File: src/rtl/bsg_link_credit_return_fifo_if.sv
// Core-side handshake bundle for the link credit-return FIFO.
// The master side is the link/core environment; the slave side is the FIFO.
interface bsg_link_credit_return_fifo_if #(
    parameter int width_p = 64,
    parameter int els_p   = 8
);
    localparam int cnt_w_lp = $clog2(els_p) + 1;

    logic [width_p-1:0]  data_i;
    logic                valid_i;
    logic [width_p-1:0]  data_o;
    logic                valid_o;
    logic                yumi_i;
    logic                core_token_r_o;
    logic                overflow_r_o;
    logic [cnt_w_lp-1:0] count_o;

    modport master (
        output data_i,
        output valid_i,
        output yumi_i,
        input  data_o,
        input  valid_o,
        input  core_token_r_o,
        input  overflow_r_o,
        input  count_o
    );

    modport slave (
        input  data_i,
        input  valid_i,
        input  yumi_i,
        output data_o,
        output valid_o,
        output core_token_r_o,
        output overflow_r_o,
        output count_o
    );
endinterface

File: src/rtl/bsg_link_credit_return_fifo.sv
// Link downstream receive FIFO with decimated credit-token return.
// BSG_LINK_CREDIT_PULSE_EN: token is a one-cycle pulse instead of a toggle.
module bsg_link_credit_return_fifo #(
    parameter int width_p                = 64,
    parameter int els_p                  = 8,
    parameter int lg_credit_decimation_p = 2
) (
    input logic core_clk_i,
    input logic core_link_reset_n_i,
    bsg_link_credit_return_fifo_if.slave link
);
    localparam int lg_els_lp = $clog2(els_p);
    localparam int ptr_w_lp  = lg_els_lp + 1;
    localparam logic [ptr_w_lp-1:0] ptr_one_lp = ptr_w_lp'(1);

    logic [width_p-1:0]  mem [els_p];
    logic [ptr_w_lp-1:0] wr_ptr_r;
    logic [ptr_w_lp-1:0] rd_ptr_r;
    logic                token_r;
    logic                overflow_r;

    logic empty;
    logic full;
    logic deq;
    logic enq;
    logic drop;
    logic credit_wrap;
    logic token_n;

    assign empty = (wr_ptr_r == rd_ptr_r);
    assign full  = (wr_ptr_r[lg_els_lp-1:0] == rd_ptr_r[lg_els_lp-1:0])
                 & (wr_ptr_r[lg_els_lp] != rd_ptr_r[lg_els_lp]);

    // A full FIFO accepts a word only when the head leaves in the same cycle.
    assign deq  = link.yumi_i & ~empty;
    assign enq  = link.valid_i & (~full | deq);
    assign drop = link.valid_i & full & ~deq;

    always_ff @(posedge core_clk_i) begin
        if (enq) begin
            mem[wr_ptr_r[lg_els_lp-1:0]] <= link.data_i;
        end
    end

    always_ff @(posedge core_clk_i or negedge core_link_reset_n_i) begin
        if (!core_link_reset_n_i) begin
            wr_ptr_r   <= '0;
            rd_ptr_r   <= '0;
            overflow_r <= 1'b0;
        end else begin
            if (enq) wr_ptr_r <= wr_ptr_r + ptr_one_lp;
            if (deq) rd_ptr_r <= rd_ptr_r + ptr_one_lp;
            if (drop) overflow_r <= 1'b1;
        end
    end

    generate
        if (lg_credit_decimation_p == 0) begin : g_no_dec
            assign credit_wrap = deq;
        end else begin : g_dec
            localparam int cw_lp = lg_credit_decimation_p;
            localparam logic [cw_lp-1:0] credit_one_lp = cw_lp'(1);
            logic [cw_lp-1:0] credit_r;

            always_ff @(posedge core_clk_i or negedge core_link_reset_n_i) begin
                if (!core_link_reset_n_i) begin
                    credit_r <= '0;
                end else if (deq) begin
                    credit_r <= credit_r + credit_one_lp;
                end
            end

            assign credit_wrap = deq & (&credit_r);
        end
    endgenerate

    always_comb begin
        token_n = token_r;
`ifdef BSG_LINK_CREDIT_PULSE_EN
        token_n = credit_wrap;
`else
        token_n = token_r ^ credit_wrap;
`endif
    end

    always_ff @(posedge core_clk_i or negedge core_link_reset_n_i) begin
        if (!core_link_reset_n_i) begin
            token_r <= 1'b0;
        end else begin
            token_r <= token_n;
        end
    end

    assign link.data_o         = mem[rd_ptr_r[lg_els_lp-1:0]];
    assign link.valid_o        = ~empty;
    assign link.count_o        = wr_ptr_r - rd_ptr_r;
    assign link.core_token_r_o = token_r;
    assign link.overflow_r_o   = overflow_r;
endmodule
File: src/flat_wrapper.sv
// flat-port wrapper written by rule: the top's interface ports become plain ports
module bsg_link_credit_return_fifo_flat 
#(
    parameter int width_p                = 64,
    parameter int els_p                  = 8,
    parameter int lg_credit_decimation_p = 2
)
  (core_clk_i, core_link_reset_n_i, link_data_i, link_valid_i, link_yumi_i, link_data_o, link_valid_o, link_core_token_r_o, link_overflow_r_o, link_count_o);
  bsg_link_credit_return_fifo_if #(.width_p(width_p), .els_p(els_p)) link_i ();
  input logic core_clk_i;
  input logic core_link_reset_n_i;
  input wire logic [$bits(link_i.data_i)-1:0] link_data_i;
  input wire logic [$bits(link_i.valid_i)-1:0] link_valid_i;
  input wire logic [$bits(link_i.yumi_i)-1:0] link_yumi_i;
  output wire logic [$bits(link_i.data_o)-1:0] link_data_o;
  output wire logic [$bits(link_i.valid_o)-1:0] link_valid_o;
  output wire logic [$bits(link_i.core_token_r_o)-1:0] link_core_token_r_o;
  output wire logic [$bits(link_i.overflow_r_o)-1:0] link_overflow_r_o;
  output wire logic [$bits(link_i.count_o)-1:0] link_count_o;
  assign link_i.data_i = link_data_i;
  assign link_i.valid_i = link_valid_i;
  assign link_i.yumi_i = link_yumi_i;
  assign link_data_o = link_i.data_o;
  assign link_valid_o = link_i.valid_o;
  assign link_core_token_r_o = link_i.core_token_r_o;
  assign link_overflow_r_o = link_i.overflow_r_o;
  assign link_count_o = link_i.count_o;
  bsg_link_credit_return_fifo #(.width_p(width_p), .els_p(els_p), .lg_credit_decimation_p(lg_credit_decimation_p)) u_core (.core_clk_i(core_clk_i), .core_link_reset_n_i(core_link_reset_n_i), .link(link_i));
endmodule
File: config.mk
export PLATFORM = ihp-sg13g2
export DESIGN_NAME = bsg_link_credit_return_fifo_flat
export DESIGN_NICKNAME = d
export VERILOG_FILES = /design/src/rtl/bsg_link_credit_return_fifo_if.sv /design/src/rtl/bsg_link_credit_return_fifo.sv /design/src/flat_wrapper.sv
export SDC_FILE = /design/constraint.sdc
export NUM_CORES = 1
export LEC_CHECK = 0
export ABC_AREA = 1
export BUFFER_PORTS_ARGS = -buffer_cell sg13g2_buf_2
export CORE_ASPECT_RATIO = 1.25
export CORE_MARGIN = 22
export CORE_UTILIZATION = 40
export DETAILED_ROUTE_END_ITERATION = 10
export SLEW_MARGIN = 20
export SYNTH_ARGS = -nofsm -noshare
export SYNTH_HDL_FRONTEND = slang
export SYNTH_SLANG_ARGS = --single-unit
File: constraint.sdc
create_clock -name core_clk_i -period 1.3 [get_ports core_clk_i]
set_input_delay 0.26 -clock core_clk_i [delete_from_list [all_inputs] [get_ports core_clk_i]]
set_output_delay 0.26 -clock core_clk_i [all_outputs]
set_load 0.02 [all_outputs]
==> summary by stage, run 1 <==
Run status
The run finished, with violations left. The checks that failed: max-fanout violations, negative setup slack.

Worst setup path
The minimum setup slack among reg-to-reg paths is -310 ps. The data arrival time of the worst path is 1470 ps. The worst endpoint required time is 1040 ps. The worst setup path is of the register to output port kind. STA classifies the critical path startpoint as a register. Of all nets on the critical path, the largest fanout is 3. The worst reg-to-reg path cell count is 12. The slowest cell on the critical path is dfrbpq_2. The peak per-stage delay on the critical path is 190 ps. The startpoint identified for the worst register-to-register timing path is u_core.rd_ptr_r[0].

The signal on the critical path passes through buf_8, xnor2_1, buf_2, buf_8, nand2b_1, o21ai_1, o21ai_1, xnor2_1, buf_2. The endpoint identified for the worst register-to-register timing path is u_core.mem[6][54]. The worst setup path is captured at an output port.

Timing
At the pin with the least slew margin, the transition time is 317.2 ps. In the finished design, the share of the clock period the worst path needs comes to 132.8%. The number of hold-slack violations in the final timing report is 0.

Headroom to the max-slew limit came out at 87.35%. The setup slack after layout is -425.8 ps. The final number of max-transition violations is 0. The highest clock rate is 0.5794 GHz. Setup repair after global routing could not meet its margin everywhere. The count of final setup violators is 585. The max-fanout violation count was 1. For the final database, setup skew stands at 8.021 ps.

Subtracting the final worst setup slack from the clock period gives 1726 ps.

Finish
After routing the design area is 61080 um^2. The count of fill cells added during filler insertion is 6304. Leaving out fill and tap cells, the most frequent cell in the layout is nand2_1. 0 antenna diodes ended up in the layout.

Excluding fillers, the count of instances in the completed layout stands at 3653. The fraction of layout instances using a drive strength above 1 is 21.38%. The area growth from synthesis to layout is 31.56%.

For this run, the post-layout net count is 3708. The final standard cell utilization of the core is 53.10%. The top cell types in the final layout, fill and taps aside, are nand2_1, dfrbpq_1, tiehi.

Placement
Routability-driven placement finished with a final weighted congestion of 0.5192. The sum of net half-perimeters after detailed placement is 75150 um. The cell area after placement is 54310 um^2. After detailed placement, the design holds a cell count of 3512. Before CTS, the worst setup slack after placement is -259.8 ps.

The count of port buffers added during placement is 138.

CTS
The tree is rooted in a buf_16. The CTS clock-pin slew for the worst setup and hold paths is 30 ps. The level count of the clock H-tree is 4.

The number of buffers added to fix hold violations after cts is 0. The worst-case clock buffer depth is 3. The number of clock buffers inserted by TritonCTS is 83. Clock latency on the worst-skew pair, taken at its later pin, is 340 ps. The clock tree from TritonCTS is built.

Clock tree synthesis found a total of 524 sinks.

Power and ir drop
For this design the ratio of total power to cell area is 1272 nW/um^2. Total power for the finished layout comes to 77670 uW. The static leakage power is 3.851 uW. The worst supply voltage drop on vdd is 82.30 mV.

Global routing
Global routing consumed, over all layers together, 8.695% of the routing resources. The via count of the first global-routing pass is 20.87k. Entering global routing, the biggest net connects 17 pins. The global-route wire length before repair is 150000 um. The total congestion overflow after global routing is 0.

The number of antenna violations at the first check in global routing is 0.

Drt
The number of vias in the routed layout is 20.52k. After detailed routing, the average wire length per cell comes to 27.25 um. After detailed routing, the number of remaining DRC violations is 0. For this run, the detailed router's first-pass iteration total came to 5.

In the routed layout, each cell is associated on average with a via count of 5.618. The routed length on Metal4 is 3043 um. The total wire length is 99530 um.

The number of DRC violations after detailed-routing iteration 0 is 978. For this block, wires on Metal2 add up to 52780 um. The length of routed Metal3 wiring is 43720 um. The count of nets left with antenna violations once routing finished came out at 0.

Die
The overall die width is 348.7 um. The core box area is 115000 um^2. The die is 424.9 um tall. The die covers 148200 um^2. The number of rows created at floorplan is 100. For this configuration, the core starts out at a cell density of 40.36%. Tap insertion was completed with 0 tapcells. Pin placement for this block handled 139 I/O pins.

Synth
The number of standard cells after synthesis is 2604. The average instance in the mapped netlist occupies 17.83 um^2. The count of different cell masters after synthesis is 30. The portion of the post-synthesis area used by sequential elements is 55.29%. In this run, synthesis produced a sequential element count of 524. The post-synthesis instance area is 46430 um^2. The synthesis warning total is 1.

Flow run
The number of max-capacitance violations reported is 0.

Worst hold path
The path category of the worst min-delay check is input port to register. In this run the most critical hold path is launched from link_data_i[35]. The cell count of the worst hold path is 3. The worst hold endpoint is u_core.mem[2][35].
per-layer routing:
metal   track usage (%)  share of wire [%]  vias to the layer above
Metal1                -                  -                    10890
Metal2            21.24                 53                     9224
Metal3            13.96                 44                      410
Metal4           0.2657                3.1                        0
Metal5                0                  0                        -
how the worst max path moves through the flow:
stage,from,end,slack [ps],cells past startpoint
2_1_floorplan,u_core.rd_ptr_r[0],u_core.mem[1][0],-20,10
3_3_place_gp,u_core.wr_ptr_r[0],u_core.mem[2][61],-280,10
3_5_place_dp,u_core.rd_ptr_r[0],u_core.mem[2][51],-260,10
4_1_cts,u_core.rd_ptr_r[1],link_count_o[3],-500,9
5_1_grt,u_core.rd_ptr_r[0],link_data_o[7],-580,9
6_report,u_core.rd_ptr_r[1],link_count_o[3],-430,9
registers in the layout (all words and copies together), names as in the netlist:
| name | flops |
|---|---|
| u_core.g_dec.credit_r | 2 |
| u_core.link.core_token_r_o | 1 |
| u_core.link.overflow_r_o | 1 |
| u_core.mem | 512 |
| u_core.rd_ptr_r | 4 |
| u_core.wr_ptr_r | 4 |
final cells by class:
type	count	area [um^2]	area share, %
Inverter	130	738.5	1.209
Sequential cell	524	25670	42.03
Tie cell	512	3716	6.083
Multi-Input combinational cell	1734	16430	26.90
Clock inverter	1	10.89	0.01782
Timing Repair Buffer	655	10110	16.56
Clock buffer	97	4400	7.203
synth_stat cells:
| library cell | number | area [um^2] |
|---|---|---|
| nand2b_1 | 67 | 607.8 |
| nor3_2 | 1 | 16.33 |
| a21o_1 | 25 | 317.5 |
| dfrbpq_1 | 524 | 25670 |
| buf_16 | 30 | 1361 |
| inv_8 | 1 | 18.14 |
| nor2b_1 | 28 | 254.0 |
| a21oi_1 | 86 | 780.2 |
| nand3_1 | 167 | 1515 |
| xnor2_1 | 14 | 203.2 |
| a22oi_1 | 51 | 553.3 |
| buf_1 | 77 | 558.8 |
| o21ai_1 | 447 | 4055 |
| inv_4 | 1 | 10.89 |
| nor4_1 | 12 | 130.6 |
| nand2_2 | 120 | 1306 |
| a221oi_1 | 96 | 1393 |
| buf_4 | 31 | 450.0 |
| mux2_1 | 39 | 707.6 |
| nor2_1 | 11 | 79.83 |
| nor3_1 | 2 | 18.14 |
| buf_8 | 60 | 1415 |
| inv_1 | 127 | 691.3 |
| inv_2 | 1 | 7.258 |
| buf_2 | 17 | 154.2 |
| nor2_2 | 1 | 10.89 |
| nor2b_2 | 1 | 12.70 |
| xor2_1 | 2 | 29.03 |
| nand2_1 | 564 | 4093 |
| tiehi | 1 | 7.258 |
report_power, final:
group	total, uW	internal [uW]	switching (uW)
registers	34400	31800	2620
logic	27300	13700	13500
clock network	16000	10800	5210
total	77700	56300	21400
per-stage QoR:
| step | TNS (ps) | hold WS (ps) |
|---|---|---|
| 2_1_floorplan | -1857 | 256.0 |
| 3_3_place_gp | -59870 | 267.9 |
| 3_5_place_dp | -59960 | 271.6 |
| 4_1_cts | -92840 | 25.03 |
| 5_1_grt | -204960 | 22.87 |
| 6_report | -127880 | 102.5 |
logic make-up after synthesis:
kind of cell,after synthesis,share of synthesized area [%]
other,1,0.01563
muxes,39,1.524
buffers and inverters,345,10.05
DFF,524,55.29
xor gates and xnor gates,16,0.5002
AOI/OAI and AO/OA,705,15.29
and+or+nand+nor,974,17.33
worst max-delay path, delay by kind of cell (launching register included):
kind / cells / cell delay (ps)
DFF: 1 / 190
xor gates and xnor gates: 2 / 300
AOI/OAI and AO/OA: 2 / 190
and+or+nand+nor: 1 / 40
buffers and inverters: 4 / 410
what timing repair did:
item | in CTS | in global routing
setup buffers | 27 | 20
setup endpoints to repair | 502 | 590
gates resized for setup | 169 | 68
pin swaps | 82 | 66
(Power assumes the default switching activity.)
==> run 2: changes to the inputs <==
clock period = 2.2 ns   (was 1.3 ns; I/O delays follow)
==> summary by stage, run 2 (synthesis gave the netlist of run 1 again) <==
Finish
The number of nets in the final layout is 3541. The area growth from synthesis to layout is 18.47%. The number of antenna diodes in the final layout is 0. The library cells used most frequently in the layout, excluding fill and tap cells, are nand2_1, dfrbpq_1, tiehi. Cells with a size suffix above 1 make up 13.91% of the layout. The filler cells instantiated in the layout total 6689. The library cell used most frequently in the layout, excluding fill and tap cells, is nand2_1.

The register with the most flip-flops in the layout has 512 of them.

Timing
The final number of max-transition violations was 0. Setup repair after global routing could not meet its margin everywhere. At the pin with the least slew margin, the transition time is 319.9 ps. The setup TNS is 0 ps.

Setup violations remaining at the end of the flow were counted as 0. The final-layout worst hold slack is 272.0 ps. For the finished layout, the period the worst path requires is 2040 ps.

The number of hold-slack violations in the final timing report came to 0. The worst slew margin relative to its limit is 87.24%. For the final database, setup skew stands at 9.198 ps.

The max-fanout violation count was 1. Timing would allow up to 0.4901 GHz. The final critical-path share of the clock period is 92.75%.

Drt
The first detailed-routing pass took 5 iterations. The length of routed Metal3 wiring is 42490 um. The total wire length is 97380 um. For this block, the initial DRC count from the detailed router was 1060. The number of vias in the routed layout is 19.96k. The ratio of routed vias to standard cells is 5.725.

Summed over all nets, wire length on Metal4 after detailed routing comes to 2544 um. The count of nets left with antenna violations after detail routing is 0. The post-detailed-route DRC marker count is 0.

The average routed wire per standard cell is 27.94 um. The detailed router put a total of 52290 um of wire on Metal2.

CTS
In this run the number of H-tree levels came out at 4. Clock tree synthesis selected as its root buffer the cell buf_16. Counting the buffers created by CTS gives 83.

After clock tree synthesis, the clock-pin slew on the worst setup and hold paths is 20 ps. CTS saw 524 sinks. The clock tree from TritonCTS is built. The worst-case clock buffer depth is 3.

The clock reaches the later pin of the worst-skew pair after 340 ps.

Worst setup path
For the worst setup path, the data arrival time is 1600 ps. The startpoint class of the critical path is a register. The critical-path maximum fanout is 8. The worst setup path is captured at an output port. The setup path with the least slack is of type register to output port. The worst endpoint required time is 1760 ps.

Placement
The count of port buffers added during placement is 138. The sum of net half-perimeters after detailed placement is 74060 um. The weighted congestion at the end of routability-driven global placement is 0.5257.

Global routing
Entering global routing, the biggest net connects 17 pins. The first global-routing pass estimated 146600 um of wire. The via count of the first global-routing pass is 20.44k.

The global-route total usage across every layer is 8.507%. The number of antenna violations at the first check in global routing is 0. The total congestion overflow after global routing is 0.

Die
The initial core utilization is 40.36%. The number of rows created at floorplan is 100. The core box area is 115000 um^2. For this floorplan the total number of well-tap instances is 0. The die is 348.7 um wide.

The height of the die is 424.9 um. The die covers 148200 um^2. The number of top-level pins is 139.

Power and ir drop
The worst-case IR drop observed on VDD is 11.76 mV. The analysis attributes to cell leakage a power of 4.077 uW. The power per standard cell area is 756.1 nW/um^2.

Run status
The final reports fail on max-fanout violations. The run finished, with violations left.

Worst hold path
The path category of the worst min-delay check is register to register.

Flow run
The number of max-capacitance violations reported is 0.
## run 2: metal layers
metal | GRT usage, % | up-vias | share of wire, %
Metal1 | - | 10520 | -
Metal2 | 20.94 | 9081 | 54
Metal3 | 13.68 | 358 | 44
Metal4 | 0.07915 | 3 | 2.6
Metal5 | 0 | - | 0.050
## run 2: stage by stage
stage	setup WS, ps	power, uW	cell area (um^2)	instances	utilization (%)
final	159.6	41590	55010	3486	47.82
after global routing	-38.05	43810	55010	3486	47.82
after CTS	0.7943	41720	54830	3483	47.67
after detailed placement	245.3	32130	50340	3385	43.77
after global placement	258.7	31880	50340	3385	43.77
after floorplan	703.8	28220	50140	3115	-
## run 2: layout make-up
cell class              instances  area [um^2]  area share, %
clock inverters                 1        10.89        0.01979
inverters                     130        734.8          1.336
clock buffers                  97         4400          7.999
tie cells                     512         3716          6.756
multi-input cells            1734        16100          29.27
flip-flops and latches        524        25670          46.68
repair buffers                488         4369          7.943
## run 2: timing repair
| item | in CTS | in global routing |
|---|---|---|
| pin swaps | 0 | 2 |
| hold endpoints to repair | 0 | 0 |
| gates resized for setup | 30 | 40 |
| setup buffers | 0 | 3 |
| hold buffers | 0 | 0 |
| setup endpoints to repair | 47 | 56 |
| gates cloned | 0 | 0 |
## run 2: path summary, 6_finish.rpt
check,from,endpoint,slack (ps),cells after the start
worst max-delay path,u_core.rd_ptr_r[1],link_data_o[38],160,10
worst min-delay path,u_core.g_dec.credit_r[1],u_core.g_dec.credit_r[1],270,1
worst max register to register,u_core.rd_ptr_r[1],u_core.mem[1][55],400,9
worst min register to register,u_core.g_dec.credit_r[1],u_core.g_dec.credit_r[1],270,1
max in group asynchronous,core_link_reset_n_i,u_core.rd_ptr_r[1],1540,2
min in group asynchronous,core_link_reset_n_i,u_core.link.core_token_r_o,320,1
## run 2: power by group
part,total (uW),internal (uW),switching [uW]
clock network,9440,6400,3040
registers,20300,18800,1540
logic,11800,4660,7190
total,41600,29800,11800
## run 2: critical path, cell delays in order (launching register included)
cell and delay [ps]:
dfrbpq_1 180, inv_1 60, buf_4 130, buf_4 140, buf_2 140, buf_4 150, o21ai_1 60, a21oi_1 80
a221oi_1 50, o21ai_1 140, buf_2 140
==> run 3: changes to the inputs <==
clock period = 2.3 ns   (was 2.2 ns; I/O delays follow)
==> summary by stage, run 3 (synthesis gave the netlist of run 1 again) <==
Die
The core box area is 115000 um^2. The number of tap cells inserted is 0. The overall die width is 348.7 um. 139 I/O pins were placed. Once the floorplan was initialized, standard cells occupied 40.36% of the core. The floorplan step defined a die boundary enclosing 148200 um^2. The height of the die is 424.9 um.

The number of rows created at floorplan is 100.

Timing
Of the available clock period, the critical path in the final layout requires 92.18%. The number of hold-slack violations in the final timing report was 0. Setup violations remaining at the end of the flow were counted as 0. In this run the tightest slew margin relative to its limit is 78.57%. The max-fanout violation count is 1. The setup slack after layout is 179.8 ps. Final hold analysis gives a worst-case slack of 275.7 ps. The clock period could shrink to 2120 ps. Setup repair after global routing left no endpoint under its margin. The measured slew at the worst slew-check pin is 537.4 ps.

The final number of max-transition violations is 0. On the final layout, the worst clock skew is 17.11 ps. For this run, the top clock speed supported by timing is 0.4717 GHz.

CTS
The number of clock buffers added by TritonCTS is 83. The cell chosen for the clock root is buf_16. The level count of the clock H-tree is 4. After clock tree synthesis, the clock-pin slew on the worst setup and hold paths is 20 ps. The number of clock sinks seen by CTS is 524. The setup fix buffers added after clock tree synthesis is 0. The number of buffers added to fix hold violations after cts is 0.

The worst-case clock buffer depth is 3. The clock tree from TritonCTS is built. The clock latency at the later pin of the worst-skew pair is 350 ps.

Placement
The cell area after placement is 50290 um^2. The worst slack at placement is 296.3 ps. Buffers placed on the I/O ports in this run total 138. The weighted congestion at the end of routability-driven global placement is 0.5237. The sum of net half-perimeters after detailed placement is 73920 um.

Finish
The commonest non-fill, non-tap cell in the layout is nand2_1. The area growth from synthesis to layout is 18.08%. After filler insertion, the fill cell instance count of the layout stands at 6712. The finished layout cell area is 54820 um^2. Cells fill 47.66% of the core in the end. The net count of the finished layout is 3550. The repair_antennas step left the layout with diodes totalling 0.

The top cell types in the final layout, fill and taps aside, are nand2_1, dfrbpq_1, tiehi. The number of flip-flops under the largest register name is 512. The fraction of layout instances using a drive strength above 1 is 12.88%.

Worst setup path
The critical path goes through inv_1, nor2_2, buf_2, buf_2, buf_1, a221oi_1, a22oi_1, buf_2. The category of the most critical setup path is register to output port. The slowest cell on the critical path is dfrbpq_1. For the worst setup path, the data arrival time is 1660 ps. The startpoint class of the critical path is a register.

Of all nets on the critical path, the largest fanout is 8. For the worst setup path, the data required time is 1840 ps. The cell family with the largest share of critical-path delay is buffers and inverters. Counting stages on the worst path, the most repeated cell is buf_2.

The critical path capture point type is an output port. In this design, the stage delay of the slowest critical-path cell is 190 ps. Together, buffers and inverters on the worst path number 5.

Global routing
The fraction of Metal3 tracks used by global routing is 13.60%. In the global route stage, Metal4 resource usage came out at 0.1385%. The global-route total usage across every layer is 8.405%. The Metal2 usage in global routing is 20.51%.

The largest net degree at the start of global routing is 17. The number of antenna violations at the first check in global routing is 0. The total congestion overflow after global routing is 0. The via count of the first global-routing pass is 20.43k.

The peak-usage layer in the global routing report is Metal2. The first global-routing pass estimated 145300 um of wire.

Worst hold path
The worst hold path belongs to the class register to register.

Power and ir drop
The internal portion of the total power is 28370 uW. The switching share of total power is 28.37%. In this run the power spent charging and discharging nets is 11240 uW. Of the total power, registers draw 49.0%. For this design the ratio of total power to cell area is 722.6 nW/um^2. In this run, the clock network consumes 22.9% of the power. For this design the static power due to leakage is 4.078 uW.

Across the VDD grid, the largest voltage drop is 35.71 mV. Per report_power, the combinational group accounts for 28.1% of the total.

Drt
The detailed router put a total of 50780 um of wire on Metal2. The number of DRC violations after detailed-routing iteration 0 is 1020. The number of vias in the routed layout is 20.13k. The routed length on Metal4 is 2894 um. Once detail routing completed, the nets flagged for antenna violations numbered 0. The ratio of routed vias to standard cells is 5.761. The length of routed Metal3 wiring is 42530 um. Dividing the detail-routed wire length by the instance count gives 27.55 um.

The post-detailed-route DRC marker count is 0. The pre-antenna-repair detailed-routing pass consisted of 7 iterations. The total wire length is 96300 um.

Run status
The run finished, with violations left. The checks that failed: max-fanout violations.

Flow run
Max-cap violations in this run came to 0.
==> run 3: layer usage <==
| layer | part of all wire [%] | vias up |
|---|---|---|
| Metal3 | 44 | 421 |
| Metal1 | - | 10540 |
| Metal5 | 0.090 | - |
| Metal2 | 53 | 9157 |
| Metal4 | 3.0 | 15 |
==> run 3: stage by stage <==
step	instances	power, uW	setup TNS (ps)
floorplan	3115	26990	0
global placement	3397	30380	0
detailed placement	3397	30620	0
CTS	3495	39770	-169.6
global route	3495	41660	0
finish	3495	39620	0
==> run 3: final cells by class <==
type | instances | area [um^2] | area share (%)
clock buffers | 97 | 4400 | 8.026
clock inverters | 1 | 10.89 | 0.01986
inverters | 130 | 733.0 | 1.337
multi-input cells | 1734 | 16090 | 29.35
flip-flops and latches | 524 | 25670 | 46.83
tie cells | 512 | 3716 | 6.778
repair buffers | 497 | 4200 | 7.662
==> run 3: power groups by stage <==
stage	clock network (uW)	logic, uW	registers, uW
6_report	9060	11100	19400
4_1_cts	9120	11200	19400
5_1_grt	9460	12500	19700
2_1_floorplan	0	8000	19000
3_5_place_dp	0	11100	19500
3_3_place_gp	0	10900	19500
==> run 3: path summary, 6_finish.rpt <==
check	cells past startpoint	from	end	slack, ps
setup / recovery	8	u_core.rd_ptr_r[1]	link_data_o[12]	180
hold / removal	1	u_core.g_dec.credit_r[0]	u_core.g_dec.credit_r[0]	280
setup reg to reg	9	u_core.rd_ptr_r[0]	u_core.mem[3][36]	380
hold reg to reg	1	u_core.g_dec.credit_r[0]	u_core.g_dec.credit_r[0]	280
max in group asynchronous	2	core_link_reset_n_i	u_core.rd_ptr_r[0]	1610
min in group asynchronous	1	core_link_reset_n_i	u_core.link.core_token_r_o	330
==> run 3: timing repair <==
item,CTS,global route
endpoints found under the setup margin,39,64
resized for setup,16,35
pin swaps,0,2
